[src/rtl/seq_shift_pkg.sv]
// Shared types and configuration checks for the sequential shifter.
// Rotate support is selected by the SEQ_SHIFT_ROTATE_EN macro in seq_shift_unit.
package seq_shift_pkg;

  typedef enum logic [1:0] {
    OP_SLL  = 2'b00,
    OP_SRL  = 2'b01,
    OP_SRA  = 2'b10,
    OP_ROTR = 2'b11
  } shift_op_e;

  typedef enum logic [1:0] {
    IDLE  = 2'b00,
    SHIFT = 2'b01,
    DONE  = 2'b10
  } state_e;

  // Bit s is set when s is an allowed per-cycle step (1, 2, 4, 8).
  localparam logic [8:0] STEP_LEGAL = 9'b1_0001_0110;

  function automatic bit step_is_legal(input int step);
    logic [3:0] w_idx;
    w_idx = step[3:0];
    return (step >= 1 && step <= 8) ? STEP_LEGAL[w_idx] : 1'b0;
  endfunction

endpackage

[src/rtl/seq_shift_unit_shift_step.sv]
// Combinational single-step shifter: shifts i_acc by i_k (0..STEP) using op and fill bit.
module shift_step
  import seq_shift_pkg::*;
#(
  parameter int WIDTH   = 32,
  parameter int SHAMT_W = $clog2(WIDTH)
) (
  input  logic [WIDTH-1:0]   i_acc,
  input  logic [SHAMT_W-1:0] i_k,
  input  shift_op_e          i_op,
  input  logic               i_fill,
  output logic [WIDTH-1:0]   o_shifted
);

  logic [2*WIDTH-1:0] w_ext;

  // NOTE: every always_comb output gets a default first so no path can infer a latch.
  always_comb begin
    w_ext     = '0;
    o_shifted = i_acc;
    case (i_op)
      OP_SLL: o_shifted = i_acc << i_k;
      OP_SRL: o_shifted = i_acc >> i_k;
      OP_SRA: begin
        // Sign fill comes from the captured MSB, not the current accumulator top bit.
        w_ext     = {{WIDTH{i_fill}}, i_acc} >> i_k;
        o_shifted = w_ext[WIDTH-1:0];
      end
      OP_ROTR: begin
        w_ext     = {i_acc, i_acc} >> i_k;
        o_shifted = w_ext[WIDTH-1:0];
      end
      default: o_shifted = i_acc;
    endcase
  end

endmodule

[src/rtl/seq_shift_unit.sv]
// Multi-cycle SLL/SRL/SRA shifter, up to STEP bits per clock, start/done handshake.
// Define SEQ_SHIFT_ROTATE_EN to make op=11 a rotate-right; otherwise it is flagged illegal.
module seq_shift_unit
  import seq_shift_pkg::*;
#(
  parameter  int WIDTH   = 32,
  parameter  int STEP    = 1,
  localparam int SHAMT_W = $clog2(WIDTH)
) (
  input  logic               clock,
  input  logic               reset,
  input  logic               start,
  input  logic [1:0]         op,
  input  logic [WIDTH-1:0]   operand,
  input  logic [SHAMT_W-1:0] shamt,
  output logic               busy,
  output logic               done,
  output logic [WIDTH-1:0]   result,
  output logic               op_err
);

  if (!step_is_legal(STEP) || STEP > WIDTH / 2 || WIDTH < 8 ||
      (WIDTH & (WIDTH - 1)) != 0) begin : g_bad_cfg
    $error("seq_shift_unit: illegal WIDTH/STEP combination");
  end

  localparam logic [SHAMT_W-1:0] STEP_K = SHAMT_W'(STEP);

  state_e             r_state;
  logic [WIDTH-1:0]   r_acc;
  logic [SHAMT_W-1:0] r_rem;
  shift_op_e          r_op;
  logic               r_fill;
  logic               r_busy;
  logic               r_done;
  logic               r_op_err;

  shift_op_e          w_op_in;
  logic               w_illegal;
  logic [SHAMT_W-1:0] w_k;
  logic [SHAMT_W-1:0] w_rem_next;
  logic [WIDTH-1:0]   w_shifted;

  assign w_op_in = shift_op_e'(op);

`ifdef SEQ_SHIFT_ROTATE_EN
  assign w_illegal = 1'b0;
`else
  assign w_illegal = (w_op_in == OP_ROTR);
`endif

  assign w_k        = (r_rem > STEP_K) ? STEP_K : r_rem;
  assign w_rem_next = r_rem - w_k;

  shift_step #(
    .WIDTH   (WIDTH),
    .SHAMT_W (SHAMT_W)
  ) u_shift_step (
    .i_acc     (r_acc),
    .i_k       (w_k),
    .i_op      (r_op),
    .i_fill    (r_fill),
    .o_shifted (w_shifted)
  );

  // NOTE: all state uses non-blocking assignments and every register, including the
  // accumulator, is cleared by the asynchronous reset so an aborted shift leaves no residue.
  always_ff @(posedge clock or posedge reset) begin
    if (reset) begin
      r_state  <= IDLE;
      r_acc    <= '0;
      r_rem    <= '0;
      r_op     <= OP_SLL;
      r_fill   <= 1'b0;
      r_busy   <= 1'b0;
      r_done   <= 1'b0;
      r_op_err <= 1'b0;
    end else begin
      case (r_state)
        SHIFT: begin
          r_acc <= w_shifted;
          r_rem <= w_rem_next;
          if (w_rem_next == '0) begin
            r_state <= DONE;
            r_busy  <= 1'b0;
            r_done  <= 1'b1;
          end
        end
        default: begin
          if (start) begin
            r_acc    <= operand;
            r_op     <= w_op_in;
            r_fill   <= operand[WIDTH-1];
            r_op_err <= w_illegal;
            // Illegal ops reuse the zero-shift path so result equals the operand.
            if (w_illegal || shamt == '0) begin
              r_rem   <= '0;
              r_state <= DONE;
              r_busy  <= 1'b0;
              r_done  <= 1'b1;
            end else begin
              r_rem   <= shamt;
              r_state <= SHIFT;
              r_busy  <= 1'b1;
              r_done  <= 1'b0;
            end
          end else begin
            r_state <= IDLE;
            r_busy  <= 1'b0;
            r_done  <= 1'b0;
          end
        end
      endcase
    end
  end

  assign busy   = r_busy;
  assign done   = r_done;
  assign result = r_acc;
  assign op_err = r_op_err;

endmodule

[config.mk]
export PLATFORM = ihp-sg13g2
export DESIGN_NAME = seq_shift_unit
export DESIGN_NICKNAME = d
export VERILOG_FILES = /design/src/rtl/seq_shift_pkg.sv /design/src/rtl/seq_shift_unit_shift_step.sv /design/src/rtl/seq_shift_unit.sv
export SDC_FILE = /design/constraint.sdc
export NUM_CORES = 1
export LEC_CHECK = 0
export ABC_AREA = 1
export BUFFER_PORTS_ARGS = -buffer_cell sg13g2_buf_2
export CELL_PAD_IN_SITES_DETAIL_PLACEMENT = 0
export CELL_PAD_IN_SITES_GLOBAL_PLACEMENT = 1
export CORE_MARGIN = 24
export CORE_UTILIZATION = 41
export CTS_BUF_LIST = sg13g2_buf_8
export CTS_CLUSTER_SIZE = 5
export DETAILED_ROUTE_END_ITERATION = 10
export PLACE_DENSITY_LB_ADDON = 0.1
export SLEW_MARGIN = 20
export SYNTH_ARGS = -nofsm -noshare
export SYNTH_HDL_FRONTEND = slang
export SYNTH_SLANG_ARGS = --single-unit
[constraint.sdc]
create_clock -name clock -period 1.6 [get_ports clock]
set_input_delay 0.32 -clock clock [delete_from_list [all_inputs] [get_ports clock]]
set_output_delay 0.32 -clock clock [all_outputs]
set_load 0.01 [all_outputs]
==> flow_summary_export.csv, run 1 <==
group,metric,value,unit
timing,setup_tns,0,ns
global_route,grt_use_total,0.07217,
timing,period_share,0.8147,
final_layout,design_area,6245,sq um
power_and_ir_drop,p_leak,394.7,nW
logic_synthesis,yosysWarnings,1,
cts,htreeDepth,3,
route,routedWlPerCell,25.31,um
power_and_ir_drop,vdd_ir_drop_max,0.009337,V
cts,numCtsBuffers,9,
route,drtPass1Iterations,4,
cts,cts_tree,"built",
setup_path,cp_top_family,"simple AND/OR/NAND/NOR gates",
logic_synthesis,ys_ff_latch,43,
route,drc,0,
route,antenna_left,0,
logic_synthesis,syn-cell-area,5187,sq um
flow_run,cap_violations,0,
setup_path,start_kind,"flop",
floorplan,die_area,25750,sq um
route,drt_iter0_drc,136,
cts,max-clock-path-buffers,2,
floorplan,core-area,12310,sq um
final_layout,syn_to_final_growth,20.39,%
cts,clk_latency,0.18,ns
route,via_per_inst,5.541,
logic_synthesis,yosysSeqAreaShare,0.4061,
final_layout,layout_common_cells,"nand2_1, buf_2, nor2_1, dfrbpq_1, inv_1",
place,gp_congestion,0.5138,
cts,cts_hold_buffers,0,
timing,hold_slack,0.2972,ns
floorplan,start_util,0.4213,
final_layout,drive_gt1_frac,0.1963,
floorplan,num_rows,29,
setup_path,crit_path_max_incr_delay,0.22,ns
setup_path,crit_type,"flop to flop",
timing,skew,0.003797,ns
outcome,status,"completed",
place,detailedPlacementHpwl,11.04,mm
global_route,grt_max_degree,9,
route,vias,2992,
final_layout,mostFrequentLayoutCell,"nand2_1",
floorplan,ios,77,
timing,tightest_slew,0.2619,ns
global_route,grt_pass1_wl,20.97,mm
global_route,overflow,0,
timing,fmax,767.2,MHz
final_layout,nets,579,
global_route,grt_pass1_vias,3054,
logic_synthesis,synth_nets,468,
place,place_area,6006,sq um
logic_synthesis,synth_cells,426,
logic_synthesis,syn_area_per_cell,12.18,sq um
cts,cts-root-buf,"buf_8",
floorplan,tap_cells,0,
setup_path,crit_required,1.66,ns
route,finalWirelength,13.67,mm
timing,setup_viol,0,
setup_path,cp_max_fo,8,
cts,cts_setup_buffers,0,
setup_path,path_common_cell,"nand2_1",
power_and_ir_drop,powerDensity,911.9,nW/um^2
global_route,grt_util_metal3,0.1186,
cts,cts.clk_slew.worst_paths,0.03,ns
cts,numClockSinks,43,
timing,finalHoldViolations,0,
timing,fanout_violations,0,
floorplan,die_w,160.5,um
global_route,antenna_found_initial,0,
global_route,grt_util_metal4,0,
setup_path,end_kind,"flop",
setup_path,cp_slowest_cell,"buf_1",
setup_path,critPathBufInv,1,
floorplan,dieHeight,160.5,um
cts,cts-resized-gates,0,
setup_path,path_cells,"nor2_1 -> nand2_1 -> nor2_2 -> buf_1 -> nand2_1 -> nand2_1 -> nand3_1 -> nand2b_1 -> nand2_1",
place,io_buffers,76,
logic_synthesis,ys_types,24,
global_route,use_metal2,0.1762,
global_route,grt_busiest_layer,"Metal2",
timing,rsz0062_at_grt,"no",
timing,period_needed,1.303,ns
setup_path,worstPathArrival,1.36,ns
final_layout,antennaDiodeCount,0,
timing,relSlewSlack,0.8956,
min_path,hold_path.class,"flop to flop",
timing,maxSlewViolCount,0,
-- routing by layer --
layer / wire length [um] / vias to the layer above
Metal2: 7049 / 1334
Metal1: - / 1616
Metal3: 6325 / 42
Metal4: 294 / 0
Metal5: 0 / -
-- tightest hold or removal path: stages, from the launching register on --
cell and delay, ns:
dfrbpq_1 0.18, inv_1 0.03, a21oi_1 0.05
-- cells in the mapped netlist --
cell	n	area share
nand2_1	106	0.15
nor2_1	72	0.10
dfrbpq_1	43	0.41
o21ai_1	41	0.072
inv_1	37	0.039
nand3_1	25	0.044
a21oi_1	23	0.040
nor2b_1	17	0.030
nor3_1	13	0.023
buf_2	9	0.016
nand2b_1	8	0.014
nor2_2	8	0.017
buf_4	5	0.014
buf_1	4	0.0056
inv_2	4	0.0056
a22oi_1	2	0.0042
nand2_2	2	0.0042
a21o_1	1	0.0024
a21oi_2	1	0.0028
inv_4	1	0.0021
mux2_1	1	0.0035
nand3b_1	1	0.0024
nand4_1	1	0.0021
nor2b_2	1	0.0024
-- logic make-up after synthesis --
kind of cell / Yosys count / share of synthesized area
simple gates: 254 / 0.3872
compound gates: 68 / 0.1214
buf+inv: 60 / 0.08185
flops: 43 / 0.4061
mux: 1 / 0.003498
-- final cells by class --
class                      count  area, sq um
inverter                      42        241.3
clock buffer                   9        212.3
timing repair buffer         118         1002
multi-input combinational    323         2656
sequential                    43         2107
clock inverter                 5        27.22
fill                         817         6067
-- path summary, 6_finish.rpt --
| check | to | from | slack [ns] | depth (start not counted) |
|---|---|---|---|---|
| min in group asynchronous | result[13] | reset | 0.35 | 2 |
| hold / removal | op_err | op_err | 0.30 | 2 |
| setup / recovery | result[15] | r_rem[1] | 0.30 | 9 |
| max in group asynchronous | result[17] | reset | 0.73 | 4 |
| setup reg to reg | result[15] | r_rem[1] | 0.30 | 9 |
| hold reg to reg | op_err | op_err | 0.30 | 2 |
-- through the flow --
| step | util | cells | setup WS, ns | total power, mW |
|---|---|---|---|---|
| floorplan | - | 426 | 0.3222 | 4.054 |
| global placement | 0.4878 | 526 | 0.3207 | 4.986 |
| detailed placement | 0.4878 | 526 | 0.3007 | 5.002 |
| CTS | 0.5072 | 540 | 0.3170 | 5.741 |
| global route | 0.5072 | 540 | 0.1538 | 6.131 |
| finish | 0.5072 | 540 | 0.2965 | 5.695 |
-- flip-flops by register name, summed over array words and instances, names as in the netlist --
| register | flops |
|---|---|
| r_rem | 5 |
| r_state | 1 |
| op_err | 1 |
| busy | 1 |
| result | 32 |
| r_fill | 1 |
| r_op | 2 |
-- where the power goes --
part,internal [mW],switching [mW]
Clock,0.423,0.306
Sequential,2.22,0.330
Combinational,0.967,1.45
No activity file was read; power rests on OpenSTA's default activity.
==> inputs of run 2 (changes only) <==
- CORE_UTILIZATION: 41 -> 37
- clock period: 1.6 -> 1.05 ns (I/O delays scaled with it)
==> flow_summary_export.csv, run 2 (synthesis results as in run 1) <==
group,metric,value,unit
setup_path,crit_end,"result[0]",
cts,numClockSinks,43,
final_layout,nets,623,
setup_path,crit_type,"flop to flop",
global_route,overflow,0,
global_route,grt_use_total,0.06902,
cts,numCtsBuffers,9,
cts,max-clock-path-buffers,2,
min_path,hold_path.class,"input pin to flop",
final_layout,drive_gt1_frac,0.3185,
timing,setup_tns,-1.795,ns
power_and_ir_drop,powerDensity,1368,nW/um^2
global_route,grt_pass1_wl,21.74,mm
global_route,grt_pass1_vias,3238,
floorplan,core-area,13390,sq um
setup_path,worstPathArrival,1.19,ns
final_layout,antennaDiodeCount,0,
floorplan,die_w,166.4,um
final_layout,regArea,2110,sq um
cts,htreeDepth,3,
place,gp_congestion,0.5119,
timing,rsz0062_at_grt,"yes",
setup_path,reg2reg_slack,-0.09,ns
timing,fanout_violations,0,
final_layout,multi_input_area,2814,sq um
timing,finalHoldViolations,0,
route,finalWirelength,14.32,mm
cts,cts-root-buf,"buf_8",
final_layout,syn_to_final_growth,37.36,%
power_and_ir_drop,p_leak,427.6,nW
power_and_ir_drop,power.total,9.746,mW
final_layout,layout_common_cells,"buf_2, nand2_1, nor2_1",
setup_path,start_kind,"flop",
route,drtPass1Iterations,4,
timing,setup_viol,35,
setup_path,r2r-start,"r_rem[2]",
timing,setup_slack,-0.09142,ns
timing,tightest_slew,0.1976,ns
floorplan,die_area,27690,sq um
place,dp_cells,548,
timing,period_needed,1.141,ns
final_layout,stdcell_count,584,
floorplan,dieHeight,166.4,um
cts,cts.clk_slew.worst_paths,0.03,ns
cts,cts_hold_buffers,0,
setup_path,end_kind,"flop",
outcome,status,"complete, but fails checks",
timing,fmax,876.1,MHz
final_layout,mostFrequentLayoutCell,"buf_2",
floorplan,tap_cells,0,
final_layout,largest_register_ffs,32,
setup_path,crit_required,1.10,ns
place,detailedPlacementHpwl,11.20,mm
floorplan,ios,77,
flow_run,cap_violations,0,
final_layout,utilization,0.5321,
setup_path,cp_max_fo,5,
cts,clk_latency,0.18,ns
timing,skew,0.003506,ns
place,io_buffers,76,
final_layout,fill_cells,839,
setup_path,ff2ff_path_depth,9,
route,via_per_inst,5.418,
power_and_ir_drop,vdd_ir_drop_max,0.01942,V
route,vias,3164,
floorplan,start_util,0.3874,
timing,maxSlewViolCount,0,
route,antenna_left,0,
timing,period_share,1.087,
setup_path,startpoint,"r_rem[2]",
route,routedWlPerCell,24.52,um
global_route,grt_max_degree,9,
route,drt_iter0_drc,161,
outcome,failed_checks,"negative setup slack",
floorplan,num_rows,30,
route,drc,0,
timing,relSlewSlack,0.9212,
global_route,antenna_found_initial,0,
cts,cts_tree,"built",
setup_path,rr_endpoint,"result[0]",
==> run 2: cell type report <==
class	instances	area share
multi-input combinational	323	0.3950
sequential	43	0.2962
timing repair buffer	162	0.2401
inverter	42	0.03514
clock buffer	9	0.02979
clock inverter	5	0.003820
==> run 2: worst min path at each step <==
stage / from / endpoint / slack [ns] / depth (start not counted)
global route: op[1] / r_op[1] / 0.21 / 3
detailed placement: op_err / op_err / 0.29 / 2
finish: op[1] / r_op[1] / 0.22 / 3
CTS: shamt[4] / r_rem[4] / 0.21 / 3
global placement: op_err / op_err / 0.28 / 2
floorplan: r_rem[4] / r_rem[4] / 0.29 / 2
==> run 2: metrics by stage <==
stage                     hold slack, ns  instance area [sq um]  setup slack [ns]
after CTS                         0.2068                   6886          -0.06457
after global routing              0.2138                   7125           -0.1669
after global placement            0.2795                   6356          -0.07868
after detailed placement          0.2857                   6356           -0.1079
final                             0.2207                   7125          -0.09142
after floorplan                   0.2856                   5189           0.05926
==> run 2: timing repair <==
action	in CTS	in global routing
resized for setup	28	40
pin swaps	12	19
setup endpoints to repair	34	38
setup buffers	19	6
==> run 2: worst max-delay path: stages, from the launching register on <==
cell and delay (ns):
dfrbpq_2 0.18, nor2_2 0.08, nand3_1 0.17, buf_2 0.16
nor2_2 0.11, inv_4 0.06, buf_2 0.09, nand2_2 0.06
inv_1 0.04, o21ai_1 0.07
==> run 2: power by group <==
group | total (mW) | switching (mW) | internal (mW)
registers | 3.88 | 0.486 | 3.39
logic | 4.76 | 2.53 | 2.23
clock network | 1.11 | 0.463 | 0.644
total | 9.75 | 3.48 | 6.27
==> run 2: routing by layer <==
metal | wire [um] | part of all wire | vias up | global-route usage
Metal5 | 4 | 0.00028 | - | 0
Metal4 | 151 | 0.011 | 2 | 0
Metal2 | 7671 | 0.54 | 1421 | 0.1698
Metal1 | - | - | 1700 | -
Metal3 | 6494 | 0.45 | 41 | 0.1124
==> inputs of run 3 (changes only) <==
- CORE_ASPECT_RATIO: default -> 1.5
==> flow_summary_export.csv, run 3 (synthesis results as in run 1) <==
group,metric,value,unit
power_and_ir_drop,p_leak,436.1,nW
timing,tightest_slew,0.2130,ns
timing,period_needed,1.050,ns
place,gp_congestion,0.5305,
setup_path,crit_required,1.11,ns
cts,numCtsBuffers,9,
floorplan,ios,77,
route,via_per_inst,5.468,
timing,relSlewSlack,0.9150,
final_layout,stdcell_count,573,
cts,cts-root-buf,"buf_8",
min_path,hold_end,"r_op[0]",
global_route,grt_pass1_vias,3157,
timing,skew,0.003269,ns
global_route,antenna_found_initial,0,
flow_run,cap_violations,0,
timing,period_share,1.000,
timing,setup_viol,1,
global_route,grt_max_degree,9,
final_layout,layout_common_cells,"nand2_1, buf_2, nor2_1, buf_1",
final_layout,syn_to_final_growth,34.24,%
setup_path,start_kind,"flop",
place,place_area,6336,sq um
setup_path,r2r-start,"r_rem[2]",
setup_path,rr_endpoint,"result[25]",
route,wl_metal4,350,um
route,drt_iter0_drc,129,
floorplan,dieHeight,193.0,um
final_layout,nets,612,
route,finalWirelength,14.12,mm
route,routedWlPerCell,24.65,um
route,drtPass1Iterations,4,
setup_path,end_kind,"flop",
timing,fanout_violations,0,
timing,hold_slack,0.2166,ns
timing,rsz0062_at_grt,"yes",
final_layout,multi_input_area,2811,sq um
outcome,failed_checks,"negative setup slack",
floorplan,die_w,144.7,um
setup_path,ff2ff_path_depth,9,
setup_path,reg2reg_slack,-0.0003,ns
cts,cts_hold_buffers,0,
floorplan,tap_cells,0,
place,dp_cells,546,
final_layout,regArea,2112,sq um
floorplan,die_area,27920,sq um
global_route,grt_pass1_wl,21.43,mm
route,vias,3133,
final_layout,antennaDiodeCount,0,
final_layout,largest_register_ffs,32,
cts,htreeDepth,3,
cts,cts_tree,"built",
power_and_ir_drop,powerDensity,1357,nW/um^2
final_layout,drive_gt1_frac,0.3037,
outcome,status,"complete, but fails checks",
cts,cts.clk_slew.worst_paths,0.03,ns
setup_path,cp_max_fo,8,
cts,max-clock-path-buffers,2,
route,drc,0,
min_path,min-delay-start,"op[0]",
final_layout,design_area,6964,sq um
timing,fmax,952.1,MHz
setup_path,crit_type,"flop to flop",
final_layout,utilization,0.5161,
route,antenna_left,0,
timing,setup_tns,-0.0002857,ns
cts,numClockSinks,43,
route,drt-metal2-wl,7.958,mm
place,detailedPlacementHpwl,11.33,mm
route,route.metal3.wl,5.789,mm
floorplan,core-area,13490,sq um
timing,setup_slack,-0.0002857,ns
timing,maxSlewViolCount,0,
cts,clk_latency,0.18,ns
global_route,grt_use_total,0.06869,
final_layout,mostFrequentLayoutCell,"nand2_1",
min_path,hold_depth,3,
final_layout,fill_cells,876,
timing,finalHoldViolations,0,
floorplan,num_rows,37,
place,io_buffers,76,
floorplan,start_util,0.3844,
setup_path,worstPathArrival,1.11,ns
min_path,hold_path.class,"input pin to flop",
global_route,overflow,0,
power_and_ir_drop,vdd_ir_drop_max,0.02059,V
-- run 3: cell types whose count changed in the layout (fill, tap and decap cells not counted), sizes merged --
cell,change
buf,-11
-- run 3: area by class of cell --
class                   count  area share
flip-flops and latches     43      0.3033
clock inverters             5    0.003908
multi-input cells         323      0.4036
repair buffers            151      0.2228
inverters                  42     0.03596
clock buffers               9     0.03048
-- run 3: routing by layer --
layer   global-route usage  up-vias  share of wire
Metal5                   0        -         0.0016
Metal4                   0        2          0.025
Metal3              0.1015       38           0.41
Metal2              0.1842     1416           0.56
Metal1                   -     1677              -
-- run 3: where the power goes --
part	switching, mW	total, mW	internal, mW
logic	2.42	4.44	2.01
clock network	0.456	1.10	0.644
registers	0.517	3.91	3.40
total	3.40	9.45	6.05
-- run 3: timing repair --
item                                    CTS  global route
resized for setup                         1            60
setup buffers                             0            13
pin swaps                                 0            10
endpoints found under the setup margin    3            37
-- run 3: worst max path at each step --
stage	start	endpoint	slack, ns	depth (start not counted)
after global placement	r_op[1]	result[9]	0.02	9
after floorplan	r_op[0]	result[6]	0.06	10
after CTS	r_rem[4]	result[16]	-0.004	9
after detailed placement	r_rem[4]	result[6]	0.01	10
after global routing	r_rem[2]	result[25]	-0.09	9
final	r_rem[2]	result[25]	-0.0003	9
-- run 3: critical path, cell delays in order (launching register included) --
cell,delay (ns)
dfrbpq_2,0.18
nor2_2,0.07
nand3_1,0.11
buf_8,0.12
nor2_2,0.11
inv_4,0.07
buf_1,0.07
o21ai_1,0.09
nor2_1,0.05
nor2_1,0.05
-- run 3: stage by stage --
| step | setup WS (ns) | power (mW) |
|---|---|---|
| detailed placement | 0.01200 | 7.884 |
| finish | -0.0002857 | 9.449 |
| CTS | -0.004088 | 9.028 |
| global placement | 0.02038 | 7.860 |
| floorplan | 0.05926 | 6.175 |
| global route | -0.09145 | 10.16 |
